==> src/rtl/lif_array_if.sv <==
// lif_array_if: timestep handshake, per-neuron currents, run-time config and spike/state results.
interface lif_array_if #(
  parameter int WIDTH    = 8,
  parameter int NEURONS  = 4,
  parameter int REFRAC_W = 3
);
  logic                     in_valid;
  logic                     in_ready;
  logic [NEURONS*WIDTH-1:0] in_current;
  logic [WIDTH-1:0]         threshold;
  logic [1:0]               decay_shift;
  logic [REFRAC_W-1:0]      refrac;
  logic                     out_valid;
  logic                     out_ready;
  logic [NEURONS-1:0]       spikes;
  logic [NEURONS*WIDTH-1:0] out_state;
  modport master (
    output in_valid, in_current, threshold, decay_shift, refrac, out_ready,
    input  in_ready, out_valid, spikes, out_state
  );
  modport slave (
    input  in_valid, in_current, threshold, decay_shift, refrac, out_ready,
    output in_ready, out_valid, spikes, out_state
  );
endinterface

==> src/rtl/lif_array.sv <==
// lif_array: time-multiplexed leaky integrate-and-fire array, one shared update datapath.
// Refractory counters exist only when LIF_REFRAC_EN is defined.
module lif_array #(
  parameter int WIDTH    = 8,
  parameter int NEURONS  = 4,
  parameter int REFRAC_W = 3
) (
  input logic        clk,
  input logic        rst,
  lif_array_if.slave bus
);
  localparam int IW = $clog2(NEURONS);
  localparam logic [1:0] S_IDLE = 2'd0, S_RUN = 2'd1, S_DONE = 2'd2;
  logic [1:0]               r_state;
  logic [IW-1:0]            r_idx;
  logic [NEURONS*WIDTH-1:0] r_cur, r_mem;
  logic [WIDTH-1:0]         r_thr;
  logic [1:0]               r_k;
  logic [NEURONS-1:0]       r_spk;
  logic [WIDTH-1:0]         w_s, w_c, w_vs;
  logic [WIDTH:0]           w_v;
  logic                     w_fire, w_busy, w_last;
  assign w_s    = r_mem[r_idx*WIDTH +: WIDTH];
  assign w_c    = r_cur[r_idx*WIDTH +: WIDTH];
  // state - (state >> k) never underflows, so one extra bit covers the sum
  assign w_v    = {1'b0, w_s} + {1'b0, w_c} - {1'b0, w_s >> r_k};
  assign w_vs   = w_v[WIDTH] ? '1 : w_v[WIDTH-1:0];
  assign w_fire = w_vs >= r_thr;
  assign w_last = r_idx == IW'(NEURONS - 1);
  assign bus.in_ready  = r_state == S_IDLE;
  assign bus.out_valid = r_state == S_DONE;
  assign bus.spikes    = r_spk;
  assign bus.out_state = r_mem;
`ifdef LIF_REFRAC_EN
  logic [NEURONS*REFRAC_W-1:0] r_rc;
  logic [REFRAC_W-1:0]         r_ref, w_rc;
  assign w_rc   = r_rc[r_idx*REFRAC_W +: REFRAC_W];
  assign w_busy = |w_rc;
  always_ff @(posedge clk or posedge rst) begin
    if (rst) begin
      r_rc  <= '0;
      r_ref <= '0;
    end else begin
      if (r_state == S_IDLE && bus.in_valid) r_ref <= bus.refrac;
      if (r_state == S_RUN) r_rc[r_idx*REFRAC_W +: REFRAC_W] <= w_busy ? w_rc - REFRAC_W'(1) : w_fire ? r_ref : w_rc;
    end
  end
`else
  logic w_unused;
  assign w_unused = ^bus.refrac;
  assign w_busy   = 1'b0;
`endif
  always_ff @(posedge clk or posedge rst) begin
    if (rst) begin
      r_state <= S_IDLE;
      r_idx   <= '0;
      r_cur   <= '0;
      r_mem   <= '0;
      r_thr   <= '0;
      r_k     <= '0;
      r_spk   <= '0;
    end else begin
      if (r_state == S_IDLE && bus.in_valid) begin
        r_cur   <= bus.in_current;
        r_thr   <= bus.threshold;
        r_k     <= bus.decay_shift;
        r_idx   <= '0;
        r_state <= S_RUN;
      end
      if (r_state == S_RUN) begin
        r_mem[r_idx*WIDTH +: WIDTH] <= (w_busy || w_fire) ? '0 : w_vs;
        r_spk[r_idx]                <= !w_busy && w_fire;
        r_idx                       <= r_idx + IW'(1);
        r_state                     <= w_last ? S_DONE : S_RUN;
      end
      if (r_state == S_DONE && bus.out_ready) r_state <= S_IDLE;
    end
  end
endmodule

==> src/flat_wrapper.sv <==
// flat-port wrapper written by rule: the top's interface ports become plain ports
module lif_array_flat 
#(
  parameter int WIDTH    = 8,
  parameter int NEURONS  = 4,
  parameter int REFRAC_W = 3
)
  (clk, rst, bus_in_valid, bus_in_current, bus_threshold, bus_decay_shift, bus_refrac, bus_out_ready, bus_in_ready, bus_out_valid, bus_spikes, bus_out_state);
  lif_array_if #(.WIDTH(WIDTH), .NEURONS(NEURONS), .REFRAC_W(REFRAC_W)) bus_i ();
  input logic clk;
  input logic rst;
  input wire logic [$bits(bus_i.in_valid)-1:0] bus_in_valid;
  input wire logic [$bits(bus_i.in_current)-1:0] bus_in_current;
  input wire logic [$bits(bus_i.threshold)-1:0] bus_threshold;
  input wire logic [$bits(bus_i.decay_shift)-1:0] bus_decay_shift;
  input wire logic [$bits(bus_i.refrac)-1:0] bus_refrac;
  input wire logic [$bits(bus_i.out_ready)-1:0] bus_out_ready;
  output wire logic [$bits(bus_i.in_ready)-1:0] bus_in_ready;
  output wire logic [$bits(bus_i.out_valid)-1:0] bus_out_valid;
  output wire logic [$bits(bus_i.spikes)-1:0] bus_spikes;
  output wire logic [$bits(bus_i.out_state)-1:0] bus_out_state;
  assign bus_i.in_valid = bus_in_valid;
  assign bus_i.in_current = bus_in_current;
  assign bus_i.threshold = bus_threshold;
  assign bus_i.decay_shift = bus_decay_shift;
  assign bus_i.refrac = bus_refrac;
  assign bus_i.out_ready = bus_out_ready;
  assign bus_in_ready = bus_i.in_ready;
  assign bus_out_valid = bus_i.out_valid;
  assign bus_spikes = bus_i.spikes;
  assign bus_out_state = bus_i.out_state;
  lif_array #(.WIDTH(WIDTH), .NEURONS(NEURONS), .REFRAC_W(REFRAC_W)) u_core (.clk(clk), .rst(rst), .bus(bus_i));
endmodule
==> config.mk <==
export PLATFORM = asap7
export DESIGN_NAME = lif_array_flat
export DESIGN_NICKNAME = d
export VERILOG_FILES = /design/src/rtl/lif_array_if.sv /design/src/rtl/lif_array.sv /design/src/flat_wrapper.sv
export SDC_FILE = /design/constraint.sdc
export NUM_CORES = 1
export LEC_CHECK = 0
export BUFFER_PORTS_ARGS = -buffer_cell BUFx2_ASAP7_75t_R
export CORE_ASPECT_RATIO = 0.5
export CORE_MARGIN = 1
export CORE_UTILIZATION = 30
export CORNER = TC
export CTS_CLUSTER_SIZE = 16
export DETAILED_ROUTE_END_ITERATION = 8
export HOLD_SLACK_MARGIN = 5.0
export PLACE_DENSITY_LB_ADDON = 0.12
export SYNTH_ARGS = -nofsm -noshare
export SYNTH_HDL_FRONTEND = slang
export SYNTH_SLANG_ARGS = --single-unit
==> constraint.sdc <==
# times in ps, capacitances in fF
create_clock -name clk -period 1870 [get_ports clk]
set_clock_uncertainty 10 [all_clocks]
set_input_delay 93.5 -clock clk [delete_from_list [all_inputs] [get_ports clk]]
set_output_delay 93.5 -clock clk [all_outputs]
set_load 2 [all_outputs]
# Word level (Yosys, flattened, before mapping)
# Cells that the tools add are included.
# Widths: inputs -> output; s select.
# classes
eq_ne	3
shifts	5
magnitude_cmp	3
n_addsub	4
n_reduce_logical	6
mux	12
# op_table
cell	count
$shiftx 32x6->8	2
$neg 5->34	1
$shift 8x34->32 const A	1
$shiftx 8x34->32	1
$bwmux 32	1
$mux 8	2
$mux 2	6
$add 8x8->9	1
$sub 9x8->9	1
$ge 8x8->1	1
$shr 8x2->8	1
$bwmux 4	1
$eq 2x2->1 const B	2
$logic_and 1x1->1	3
$lt 2x3->1 const B	1
$reduce_bool 3->1	1
$add 2x1->2 const B	1
$demux 1 s2	1
$eq 2x1->1 const B	1
$ge 2x1->1 const B	1
$logic_not 2->1	1
$reduce_bool 2->1	1
$mux 1	1
# word_totals
reg_bits	82
out_inout_bits	38
in_bits	49

# Logic depth before layout (Yosys ltp)
# Gate-level depths: netlist of run 1.
# depth
word_depth	8
ltp_mapped	25
mapped_depth_nobuf	20

# Least setup slack after synthesis of run 1
# No wires, ideal clock.
# synth_timing
path_type	register to register
from	register u_core.r_idx[0]
to	register u_core.r_mem[24], in the netlist u_core.bus.out_state[24]
required_ps	1851.6
synth_period_minus_slack_ps	800.0
stages_incl_launch_ff	23
slack_ps	1070.0
arrival_time_ps	781.6
n_path_buf	8
cell_sequence	DFFASRHQNx1 -> BUFx2 -> BUFx3 -> BUFx2 -> BUFx2 -> BUFx2 -> BUFx2 -> AND2x2 -> AO21x1 -> OA21x2 -> FAx1 -> FAx1 -> INVx1 -> OA22x2 -> AO221x1 -> AND3x1 -> OR3x1 -> XNOR2x1 -> OR4x1 -> OA211x2 -> BUFx6f -> BUFx6f -> AO22x2
# synth_via
elab_chain_cells	8
elab_cells_between_ends	12
# synth_rtl
item	line	text
start: declaration	lif_array.sv:15	logic [IW-1:0] r_idx;
start signal: assignment	lif_array.sv:73	r_idx <= r_idx + IW'(1);
$shiftx 32x6->8 (on tied branches)	lif_array.sv:23, lif_array.sv:24	
$add 8x8->9 or $shr 8x2->8 (tied branches)	lif_array.sv:26	assign w_v = {1'b0, w_s} + {1'b0, w_c} - {1'b0, w_s >> r_k};
$sub 9x8->9	lif_array.sv:26	
$mux 8	lif_array.sv:27	assign w_vs = w_v[WIDTH] ? '1 : w_v[WIDTH-1:0];
$ge 8x8->1	lif_array.sv:28	assign w_fire = w_vs >= r_thr;
$mux 8	lif_array.sv:71	r_mem[r_idx*WIDTH +: WIDTH] <= (w_busy || w_fire) ? '0 : w_vs;
$shiftx 8x34->32	lif_array.sv:71	
$bwmux 32 (*)	lif_array.sv:71	
end signal: indexed assignment	lif_array.sv:71	
end: declaration	lif_array.sv:16	logic [NEURONS*WIDTH-1:0] r_cur, r_mem;
# Every way passes the cells marked *; elsewhere a longest branch is shown, timed or not.
# A chain may end at the register's enable or synchronous reset.

# Final worst setup path of run 1
# layout_timing
from	register u_core.r_idx[0]
to	register u_core.r_mem[28], in the netlist u_core.bus.out_state[28]
# Same word-level chain as after synthesis.

==> impl_results.md, run 1 <==
* Overflow after GRT at 0
* Synthesized flop and latch total at 82
* Overall via count from detail_route at around 5600
* Total of cells resized after clock tree synthesis at 0
* Synth top area share at 0.402
* Type of the most critical hold path: input port to flip-flop
* Storage element area at between 30 and 40 µm²
* Overall global routing resource usage at 0.0703
* Post-route setup TNS at 0 ps
* Post-detailed-route DRC marker count at 0
* M3 wire len at around 820 µm
* Most frequent cells after synthesis: 82 x DFFASRHQNx1_ASAP7_75t_R, 76 x NAND2x1_ASAP7_75t_R, 66 x INVx1_ASAP7_75t_R
* Area growth from synthesis to layout at 15.6%
* Worst-Margin Slew at just under 200 ps
* Clock Tree Root: BUFx8_ASAP7_75t_R
* Maximum clock insertion buffer count at 2
* Final instance count without filler cells at 796
* Post-synthesis cell count at 563
* Cell type group with the largest total delay on the critical path: compound AO/OA/AOI/OAI gates
* Fraction of synthesis flops using an asynchronous set or reset pin at 1.00
* Unrepaired setup endpoints after global routing: false
* Required arrival time at the worst endpoint at 1911 ps
* I/O Buffers at just over 80
* Clock latency on the worst-skew pair at 57 ps
* Worst vdd ir at slightly above 400 µV
* Leak at 87.0 nW
* Highest-delay cell along the critical path: FAx1_ASAP7_75t_R
* Die footprint at roughly 330 µm²
* Startpoint type of the worst setup path: flip-flop
* DP Cell Count at between 700 and 800
* Top flip-flop cell by instance count after synthesis: DFFASRHQNx1_ASAP7_75t_R
* Max-Cap Viols at 0
* Post-synthesis cell area at between 70 and 80 µm²
* First-pass iteration count of the detailed router at 2
* Cell internal power dissipation at approximately 0.063 mW
* Share of the cycle needed by the critical path after routing at 0.478
* TritonCTS clock tree: done
* Final antenna-violating net count at 0
* Number of H-tree levels at 3
* Average detailed-routed wire length per instance at between 2 and 2.5 µm
* Outcome: finished clean
* Total of fill cells in the finished design at 1280
* Number of clock buffers inserted by TritonCTS at 9
* Slew Limit Fails at 0
* Critical path cell sequence: BUFx3 -> NAND2x1 -> OA211x2 -> NOR2x1 -> AND2x2 -> AOI21x1 -> NAND2x1 -> OAI21x1 -> FAx1 -> FAx1 -> INVx1 -> OA22x2 -> AO221x1 -> AND3x1 -> OR3x1 -> XNOR2x1 -> OR4x1 -> OA211x2 -> AO22x2
* Clock share of power at 0.514
* Proportion of synthesized chip area in sequential cells at 0.402
* # Post-CTS Setup Buffers at 0
* Count of pins on the block boundary at between 80 and 90
* Synth warn at 1
* Final setup violation count at 0
* Chip Width at ~25 µm
* Power density over the cells at ~940 nW/µm²
* Number of nets at the end of the flow at about 770
* Critical path endpoint category: flip-flop
* Largest cells by area after synthesis: DFFASRHQNx1_ASAP7_75t_R 40%, NAND2x1_ASAP7_75t_R 8.6%, OA21x2_ASAP7_75t_R 8.0%, AND2x2_ASAP7_75t_R 6.7%, AO22x2_ASAP7_75t_R 4.9%
* Upper clock frequency limit at about 1100 MHz
* Synthesized area per cell at ~0.14 µm²
* Share of total power in combinational logic at 0.048
* Power consumption at roughly 0.084 mW
* Delay contributed by the slowest stage of the critical path at roughly 120 ps
* Switching Share at 0.254
* Die height at about 13 µm
* Fraction of layout cells with a size suffix above 1 at 0.420
* Startpoint-to-endpoint class of the critical path: flip-flop to flip-flop
* Cell taking the most area after synthesis: DFFASRHQNx1_ASAP7_75t_R
* Number of hold violations in the final report at 0
* CP arrival at 934 ps
* Core outline area at approximately 250 µm²
* Min Clock Period, post-route at between 800 and 900 ps
* Vias in the first global route at 5119
* Count of inserted antenna diode cells at 0
* Most common cell in the netlist: DFFASRHQNx1_ASAP7_75t_R
* Wire length of the first global-routing pass at 2850 µm
* Routability-driven placement congestion ratio at 0.575
* Initial Utilization at 0.308
* Post-detail-place hpwl at between 1000 and 1500 µm
* Footprint of the multi-input gates at approximately 41 µm²
* Flop pwr share at 0.438
* Via count normalized by instance count at 7.02
* CP Buf/Inv Count at 2
* Largest net degree at the start of global routing at 53
* Detailed router's first-iteration violation count at 119
* CP Max Fanout at 52
* Routed length on M2 at approximately 860 µm
* Switching power of the nets at between 0.02 and 0.025 mW
* Total wire length at between 1500 and 2000 µm
* Standard-cell row count at between 40 and 50
* Cell variety after synth at 38
* Relative slew margins at 0.395
* M4 wire length at roughly 100 µm
* Hold-fix buffers at CTS at 0
* CTS clock-pin slew for the worst setup and hold paths at between 15 and 20 ps
* TritonCTS Sinks at slightly above 80
==> flip-flops by register name, indices dropped and copies added, names as in the netlist <==
signal / count
u_core.bus.out_state: 32
u_core.r_state: 2
u_core.r_thr: 8
u_core.r_k: 2
u_core.bus.spikes: 4
u_core.r_idx: 2
u_core.r_cur: 32
==> layer usage <==
layer | global-route usage | vias to the layer above | part of all wire
M1 | - | 2063 | -
M2 | 0.177 | 3208 | 0.46
M3 | 0.122 | 246 | 0.44
M4 | 0.0248 | 71 | 0.056
M5 | 0.0245 | 0 | 0.039
M6 | 0 | 0 | 0
M7 | 0 | - | 0
==> worst paths after layout <==
| kind | startpoint | to | slack [ps] | cells after the start |
|---|---|---|---|---|
| worst max-delay path | u_core.r_idx[0] | u_core.bus.out_state[28] | 977 | 19 |
| worst min-delay path | bus_threshold[6] | u_core.r_thr[6] | 48 | 2 |
| worst max register to register | u_core.r_idx[0] | u_core.bus.out_state[28] | 977 | 19 |
| worst min register to register | u_core.r_state[0] | u_core.r_state[0] | 59 | 1 |
| max in group asynchronous | rst | u_core.r_thr[0] | 1638 | 3 |
| min in group asynchronous | rst | u_core.r_state[0] | 68 | 2 |
==> metrics by stage <==
step	cell area, µm²	utilization	hold slack, ps	worst slack [ps]
global route	89.5	0.356	43.5	941
detailed placement	87.0	0.346	59.6	998
finish	89.5	0.356	48.1	977
floorplan	80.9	-	55.5	1070
CTS	89.5	0.356	45.8	993
global placement	87.0	0.346	59.1	996
==> final cells by class <==
cell class	count	share of cell area
Multi-Input combinational cell	381	0.454
Sequential cell	82	0.347
Inverter	66	0.0324
Clock inverter	1	0.000815
Tap cell	82	0.0267
Clock buffer	15	0.0271
Tie cell	82	0.0401
Timing Repair Buffer	87	0.0715
==> power by group through the flow <==
| stage | sequential [mW] | combinational, mW | clock (mW) |
|---|---|---|---|
| after floorplan | 0.0380 | 0.00203 | 0 |
| after global placement | 0.0379 | 0.00409 | 0 |
| after detailed placement | 0.0379 | 0.00409 | 0 |
| after CTS | 0.0369 | 0.00410 | 0.0442 |
| after global routing | 0.0369 | 0.00444 | 0.0458 |
| final | 0.0369 | 0.00407 | 0.0433 |
==> cell usage in the layout (no fill, tap or decap), drive strengths merged, types with 10 or more instances in the layout <==
cell type and n:
AND2 59, AO21 29, AO22 40, AOI21 10, BUF 102, DFFASRHQN 82
INV 67, NAND2 76, NOR2 16, OA21 61, OA211 20, OR2 13
TIEHI 82
==> cells by family after synthesis <==
family                     after synthesis  synth area share
other                                    1          0.000565
adders and majority gates               12            0.0288
and+or+nand+nor                        180             0.206
buffers and inverters                   99            0.0733
AOI/OAI and AO/OA                      180             0.271
DFF                                     82             0.402
xor gates and xnor gates                 9            0.0188
Power figures use the tool's default switching activity.
==> inputs of run 2 (changes only) <==
--- a/config.mk
+++ b/config.mk
@@ -5,6 +5,7 @@
 export SDC_FILE = /design/constraint.sdc
 export NUM_CORES = 1
 export LEC_CHECK = 0
+export ABC_AREA = 1
 export BUFFER_PORTS_ARGS = -buffer_cell BUFx2_ASAP7_75t_R
 export CORE_ASPECT_RATIO = 0.5
 export CORE_MARGIN = 1
==> constraint.sdc (replaced) <==
# times in ps, capacitances in fF
create_clock -name clk -period 910 [get_ports clk]
set_clock_uncertainty 10 [all_clocks]
set_input_delay 45.5 -clock clk [delete_from_list [all_inputs] [get_ports clk]]
set_output_delay 45.5 -clock clk [all_outputs]
set_load 2 [all_outputs]
==> impl_results.md, run 2 <==
* Most common library cell in the layout ignoring fill and taps: BUFx2_ASAP7_75t_R
* Synthesized area per cell at roughly 0.13 µm²
* Share of the cycle needed by the critical path after routing at 0.871
* Post-synthesis share of cell area spent on xor and xnor gates at 0.0182
* Power density over the cells at around 1800 nW/µm²
* Final setup violation count at 0
* Cell taking the most area after synthesis: DFFASRHQNx1_ASAP7_75t_R
* CP arrival at 814 ps
* Relative slew margins at 0.297
* CP Max Fanout at 19
* Wire length of the first global-routing pass at approximately 2900 µm
* Compound-cell area share of the yosys netlist at 0.250
* Count of inserted antenna diode cells at 0
* Total of cells resized after clock tree synthesis at 0
* Cell variety after synth at 28
* Synth top area share at 0.392
* Vias in the first global route at 5389
* Worst vdd ir at around 900 µV
* Main combinational cell family by area after synthesis: compound AO/OA/AOI/OAI gates
* Unrepaired setup endpoints after global routing: false
* Required arrival time at the worst endpoint at between 900 and 1000 ps
* Startpoint type of the worst setup path: flip-flop
* Hold Startpoint: bus_out_ready
* Number of hold violations in the final report at 0
* Post-detailed-route DRC marker count at 0
* Pre-CTS worst setup slack at between 100 and 150 ps
* Min Clock Period, post-route at between 700 and 800 ps
* Max-Cap Viols at 0
* Die footprint at roughly 340 µm²
* Setup slack on the worst flop-to-flop path at ~120 ps
* Number of H-tree levels at 3
* Fraction of synthesis flops using an asynchronous set or reset pin at 1.00
* TritonCTS Sinks at slightly above 80
* Largest cells by area after synthesis: DFFASRHQNx1_ASAP7_75t_R 39%, NOR2x1_ASAP7_75t_R 11%, OAI21x1_ASAP7_75t_R 7.8%, NAND2x1_ASAP7_75t_R 6.5%, INVx1_ASAP7_75t_R 6.1%
* Standard-cell row count at 42
* Upper clock frequency limit at ~1300 MHz
* Slew Limit Fails at 0
* Top flip-flop cell by instance count after synthesis: DFFASRHQNx1_ASAP7_75t_R
* Die height at between 10 and 15 µm
* Top library cells by usage in the layout, fill and taps aside: 127 x BUFx2_ASAP7_75t_R, 109 x INVx1_ASAP7_75t_R, 96 x NOR2x1_ASAP7_75t_R
* Outcome: finished clean
* Post-synthesis cell count at about 610
* TritonCTS clock tree: done
* Clock Tree Root: BUFx8_ASAP7_75t_R
* Fraction of the mapped netlist area in simple logic gates at 0.229
* Proportion of synthesized chip area in sequential cells at 0.392
* Largest net degree at the start of global routing at between 60 and 70
* Overall via count from detail_route at approximately 5600
* Total wire length at ~1800 µm
* Capture point of the worst reg-to-reg path: u_core.bus.out_state[6]
* Final antenna-violating net count at 0
* Number of nets at the end of the flow at about 870
* First-pass iteration count of the detailed router at 3
* Most frequent cells after synthesis: 110 x INVx1_ASAP7_75t_R, 96 x NOR2x1_ASAP7_75t_R, 82 x DFFASRHQNx1_ASAP7_75t_R
* Via count normalized by instance count at about 6.3
* Critical path endpoint category: flip-flop
* Instance count along the most critical hold path at 4
* Core outline area at approximately 260 µm²
* Hold endpoint: u_core.r_state[0]
* Routability-driven placement congestion ratio at between 0.5 and 0.6
* Clock latency on the worst-skew pair at roughly 56 ps
* M4 wire length at between 70 and 80 µm
* Post-detail-place hpwl at ~1400 µm
* Worst-Margin Slew at around 220 ps
* Overflow after GRT at 0
* Reg-to-reg critical path startpoint: u_core.r_idx[0]
* Synth warn at 1
* Leak at ~85 nW
* Type of the most critical hold path: input port to flip-flop
* M3 wire len at roughly 800 µm
* Synthesized flop and latch total at between 80 and 90
* Detailed router's first-iteration violation count at between 100 and 150
* Routed length on M2 at ~900 µm
* Post-synthesis cell area at 79.2 µm²
* Post-route setup TNS at 0 ps
* Maximum clock insertion buffer count at 2
* Overall global routing resource usage at 0.0698
* Final WS setup at 117 ps
* Most common cell in the netlist: INVx1_ASAP7_75t_R
* Post-synthesis share of cell area spent on full adders, half adders and majority gates at 0.0232
* Initial Utilization at 0.304
* Number of clock buffers inserted by TritonCTS at 9
* Average detailed-routed wire length per instance at about 2 µm
* Chip Width at around 25 µm
* Worst Reg2Reg Path Length in Cells at 21
* I/O Buffers at between 80 and 90
* Fraction of layout cells with a size suffix above 1 at 0.229
* Startpoint-to-endpoint class of the critical path: flip-flop to flip-flop
* Area growth from synthesis to layout at 20.5%
* CTS clock-pin slew for the worst setup and hold paths at 17 ps
* Count of pins on the block boundary at 87
-- run 2: cell count changes after synthesis, sizes merged, moves of 34 or more --
cell / delta
OAI21: +48
AND2: -50
AO22: -34
INV: +44
OA21: -47
NOR2: +80
-- run 2: where the power goes --
part	switching, mW	internal (mW)
clock	0.0381	0.0480
sequential	0	0.0754
combinational	0.00625	0.00496
-- run 2: cell type report --
cell class	count	area, µm²
inverter	110	4.83
clock inverter	1	0.0875
clock buffer	13	2.23
tie	82	3.59
fill	1387	165
timing repair buffer	135	9.97
multi-input combinational	389	41.2
sequential	82	31.1
tap	84	2.45
-- run 2: cell families (layout without fill, tap and decap cells) --
kind of cell	after synthesis	count (layout)
and+or+nand+nor	191	191
xor gates and xnor gates	9	9
adders and majority gates	9	9
buffers and inverters	137	259
other	1	82
AOI/OAI and AO/OA	180	180
DFF	82	82
-- run 2: through the flow --
| stage | instances | util | hold slack (ps) | power, mW | cell area, µm² |
|---|---|---|---|---|---|
| after detailed placement | 839 | 0.346 | 56.5 | 0.0857 | 90.0 |
| after floorplan | 690 | - | 43.4 | 0.0818 | 82.8 |
| after global routing | 896 | 0.367 | 10.6 | 0.179 | 95.4 |
| after global placement | 839 | 0.346 | 55.6 | 0.0857 | 90.0 |
| final | 896 | 0.367 | 13.5 | 0.173 | 95.4 |
| after CTS | 896 | 0.367 | 10.4 | 0.175 | 95.4 |
-- run 2: routing by layer --
metal | part of all wire | global-route usage
M5 | 0.035 | 0.0231
M7 | 0 | 0
M3 | 0.44 | 0.124
M2 | 0.49 | 0.177
M6 | 0 | 0
M4 | 0.041 | 0.0195
-- run 2: what timing repair did --
action,in CTS,in global routing
hold endpoints to repair,58,0
setup buffers,0,0
hold buffers,43,0
-- run 2: how the worst max path moves through the flow --
stage                               start                        to  slack, ps
after global placement    u_core.r_idx[0]  u_core.bus.out_state[21]        128
after CTS                 u_core.r_idx[0]   u_core.bus.out_state[6]        117
final                     u_core.r_idx[0]   u_core.bus.out_state[6]        117
after global routing      u_core.r_idx[0]   u_core.bus.out_state[6]         80
after floorplan           u_core.r_idx[1]   u_core.bus.out_state[7]        200
after detailed placement  u_core.r_idx[0]  u_core.bus.out_state[21]        123
-- run 2: worst max-delay path, cell delays in order, from the launching register on --
cell	delay (ps)
DFFASRHQNx1_ASAP7_75t_R	60
BUFx3_ASAP7_75t_R	46
NOR2x1_ASAP7_75t_R	26
BUFx3_ASAP7_75t_R	34
AO22x1_ASAP7_75t_R	33
AO221x1_ASAP7_75t_R	42
AND2x2_ASAP7_75t_R	27
AO21x1_ASAP7_75t_R	27
AO21x1_ASAP7_75t_R	27
FAx1_ASAP7_75t_R	80
XNOR2x2_ASAP7_75t_R	46
NOR2x1_ASAP7_75t_R	18
NAND2x1_ASAP7_75t_R	14
OAI21x1_ASAP7_75t_R	23
NAND2x2_ASAP7_75t_R	32
NAND2x1_ASAP7_75t_R	31
NAND2x1_ASAP7_75t_R	23
NAND3x1_ASAP7_75t_R	19
AOI21x1_ASAP7_75t_R	13
OAI21x1_ASAP7_75t_R	55
NAND3x1_ASAP7_75t_R	46
OAI21x1_ASAP7_75t_R	21
==> inputs of run 3 (changes only) <==
--- a/config.mk
+++ b/config.mk
@@ -5,7 +5,7 @@
 export SDC_FILE = /design/constraint.sdc
 export NUM_CORES = 1
 export LEC_CHECK = 0
-export ABC_AREA = 1
+export ABC_AREA = 0
 export BUFFER_PORTS_ARGS = -buffer_cell BUFx2_ASAP7_75t_R
 export CORE_ASPECT_RATIO = 0.5
 export CORE_MARGIN = 1
==> impl_results.md, run 3 (same netlist as run 1, synthesis figures left out) <==
* Share of total power in combinational logic at 0.064
* Hold slack final at 12.7 ps
* Clock share of power at 0.510
* Delay contributed by the slowest stage of the critical path at approximately 120 ps
* Final instance count without filler cells at 843
* Standard cell area after detailed placement at 87.2 µm²
* Pre-CTS worst setup slack at between 70 and 80 ps
* Die footprint at approximately 330 µm²
* Startpoint-to-endpoint class of the critical path: flip-flop to flip-flop
* CP Max Fanout at 36
* Leak at 90.7 nW
* CP Buf/Inv Count at 2
* Area growth from synthesis to layout at 20.1%
* Worst vdd ir at between 900 and 1000 µV
* Wire length of the first global-routing pass at ~2800 µm
* Overall via count from detail_route at between 5000 and 6000
* Type of the most critical hold path: input port to asynchronous set/reset pin
* Flop pwr share at 0.427
* Overall global routing resource usage at 0.0702
* I/O Buffers at just over 80
* Clock Tree Root: BUFx8_ASAP7_75t_R
* Maximum clock insertion buffer count at 2
* Total wire length at 1840 µm
* Power density over the cells at approximately 1900 nW/µm²
* Number of H-tree levels at 3
* Switching Share at 0.260
* Share of the cycle needed by the critical path after routing at 0.938
* Critical path cell sequence: BUFx3 -> NAND2x1 -> OA211x2 -> NOR2x1 -> AND2x2 -> AOI21x1 -> NAND2x1 -> OAI21x1 -> FAx1 -> FAx1 -> INVx1 -> OA22x2 -> AO221x1 -> AND3x1 -> OR3x1 -> XNOR2x1 -> OR4x1 -> OA211x2 -> AO22x2
* Max-Cap Viols at 0
* TritonCTS Sinks at between 80 and 90
* Number of hold violations in the final report at 0
* Number of nets at the end of the flow at slightly above 800
* CTS clock-pin slew for the worst setup and hold paths at 17 ps
* TritonCTS clock tree: done
* Count of inserted antenna diode cells at 0
* Total of cells resized after clock tree synthesis at 0
* Top library cells by usage in the layout, fill and taps aside: 127 x BUFx2_ASAP7_75t_R, 82 x DFFASRHQNx1_ASAP7_75t_R, 82 x TIEHIx1_ASAP7_75t_R
* Switching power of the nets at ~0.046 mW
* Slew Limit Fails at 0
* Unrepaired setup endpoints after global routing: false
* Total of fill cells in the finished design at around 1300
* Most common library cell in the layout ignoring fill and taps: BUFx2_ASAP7_75t_R
* Via count normalized by instance count at between 6 and 7
* Standard-cell row count at 41
* Critical path endpoint category: flip-flop
* Average detailed-routed wire length per instance at ~2.2 µm
* Post-route setup TNS at 0 ps
* Initial Utilization at 0.308
* Power consumption at 0.178 mW
* Post-detailed-route DRC marker count at 0
* DP Cell Count at between 700 and 800
* Final WS setup at 56.6 ps
* # Post-CTS Setup Buffers at 0
* Worst-Margin Slew at around 200 ps
* Final antenna-violating net count at 0
* Core outline area at about 250 µm²
* Hold-fix buffers at CTS at 44
* Vias in the first global route at 5208
* Min Clock Period, post-route at roughly 850 ps
* Count of pins on the block boundary at 87
* Die height at roughly 13 µm
* Startpoint type of the worst setup path: flip-flop
* Routability-driven placement congestion ratio at a little over 0.6
* Clock latency on the worst-skew pair at 57 ps
* Number of clock buffers inserted by TritonCTS at 9
* Outcome: finished clean
* Highest-delay cell along the critical path: FAx1_ASAP7_75t_R
* Fraction of layout cells with a size suffix above 1 at 0.456
* First-pass iteration count of the detailed router at 4
* Post-detail-place hpwl at 1350 µm
* CP arrival at around 890 ps
* Cell internal power dissipation at roughly 0.13 mW
* Detailed router's first-iteration violation count at approximately 150
* Final setup violation count at 0
* Relative slew margins at 0.358
* Chip Width at about 25 µm
* Post-route core utilization at 0.370
* Cell type group with the largest total delay on the critical path: compound AO/OA/AOI/OAI gates
* Finished Cell Area at between 90 and 100 µm²
* Overflow after GRT at 0
* Required arrival time at the worst endpoint at between 900 and 1000 ps
* Largest net degree at the start of global routing at 53
* Upper clock frequency limit at about 1200 MHz
-- run 3: changes by cell type in the layout (fill, tap and decap cells not counted), sizes merged, moves of 16 or more --
cell,change
NAND2,+16
AND2,+50
OA21,+47
INV,-42
AO21,-24
NOR2,-80
OA211,+19
NAND3,-17
AO22,+34
AOI21,-30
OAI21,-48
-- run 3: final timing paths --
check,from,to,slack (ps),cells past startpoint
worst max-delay path,u_core.r_idx[0],u_core.bus.out_state[24],57,19
worst min-delay path,rst,u_core.r_state[1],13,2
worst max register to register,u_core.r_idx[0],u_core.bus.out_state[24],57,19
worst min register to register,u_core.r_state[0],u_core.r_state[0],59,1
max in group asynchronous,rst,u_core.r_thr[6],731,3
min in group clk,bus_in_current[22],u_core.r_cur[22],17,3
-- run 3: worst register-to-register path: stages (launching register included) --
cell and delay [ps]:
DFFASRHQNx1_ASAP7_75t_R 60, BUFx3_ASAP7_75t_R 50, NAND2x1_ASAP7_75t_R 26, OA211x2_ASAP7_75t_R 42, NOR2x1_ASAP7_75t_R 24, AND2x2_ASAP7_75t_R 28
AOI21x1_ASAP7_75t_R 12, NAND2x1_ASAP7_75t_R 18, OAI21x1_ASAP7_75t_R 18, FAx1_ASAP7_75t_R 119, FAx1_ASAP7_75t_R 58, INVx1_ASAP7_75t_R 21
OA22x2_ASAP7_75t_R 30, AO221x1_ASAP7_75t_R 35, AND3x1_ASAP7_75t_R 24, OR3x1_ASAP7_75t_R 54, XNOR2x1_ASAP7_75t_R 32, OR4x1_ASAP7_75t_R 39
OA211x2_ASAP7_75t_R 74, AO22x2_ASAP7_75t_R 73
-- run 3: per-layer routing --
layer	routed length (µm)	track usage	up-vias
M6	0	0	0
M2	846	0.177	3244
M4	120	0.0232	72
M7	0	0	-
M1	-	-	2158
M3	800	0.122	221
M5	75	0.0248	0
-- run 3: final cells by class --
class                   instances  area, µm²  area share
clock buffers                  13       2.30      0.0248
clock inverters                 3      0.233     0.00251
inverters                      66       2.90      0.0312
multi-input cells             381       40.6       0.437
flip-flops and latches         82       31.1       0.334
well taps                      82       2.39      0.0257
tie cells                      82       3.59      0.0386
repair buffers                134       9.87       0.106
-- run 3: power by group through the flow --
stage	Clock (mW)	Sequential, mW	Combinational, mW
floorplan	0	0.0781	0.00410
global placement	0	0.0778	0.00831
CTS	0.0929	0.0758	0.0115
global route	0.0967	0.0757	0.0123
finish	0.0905	0.0758	0.0113
detailed placement	0	0.0778	0.00833
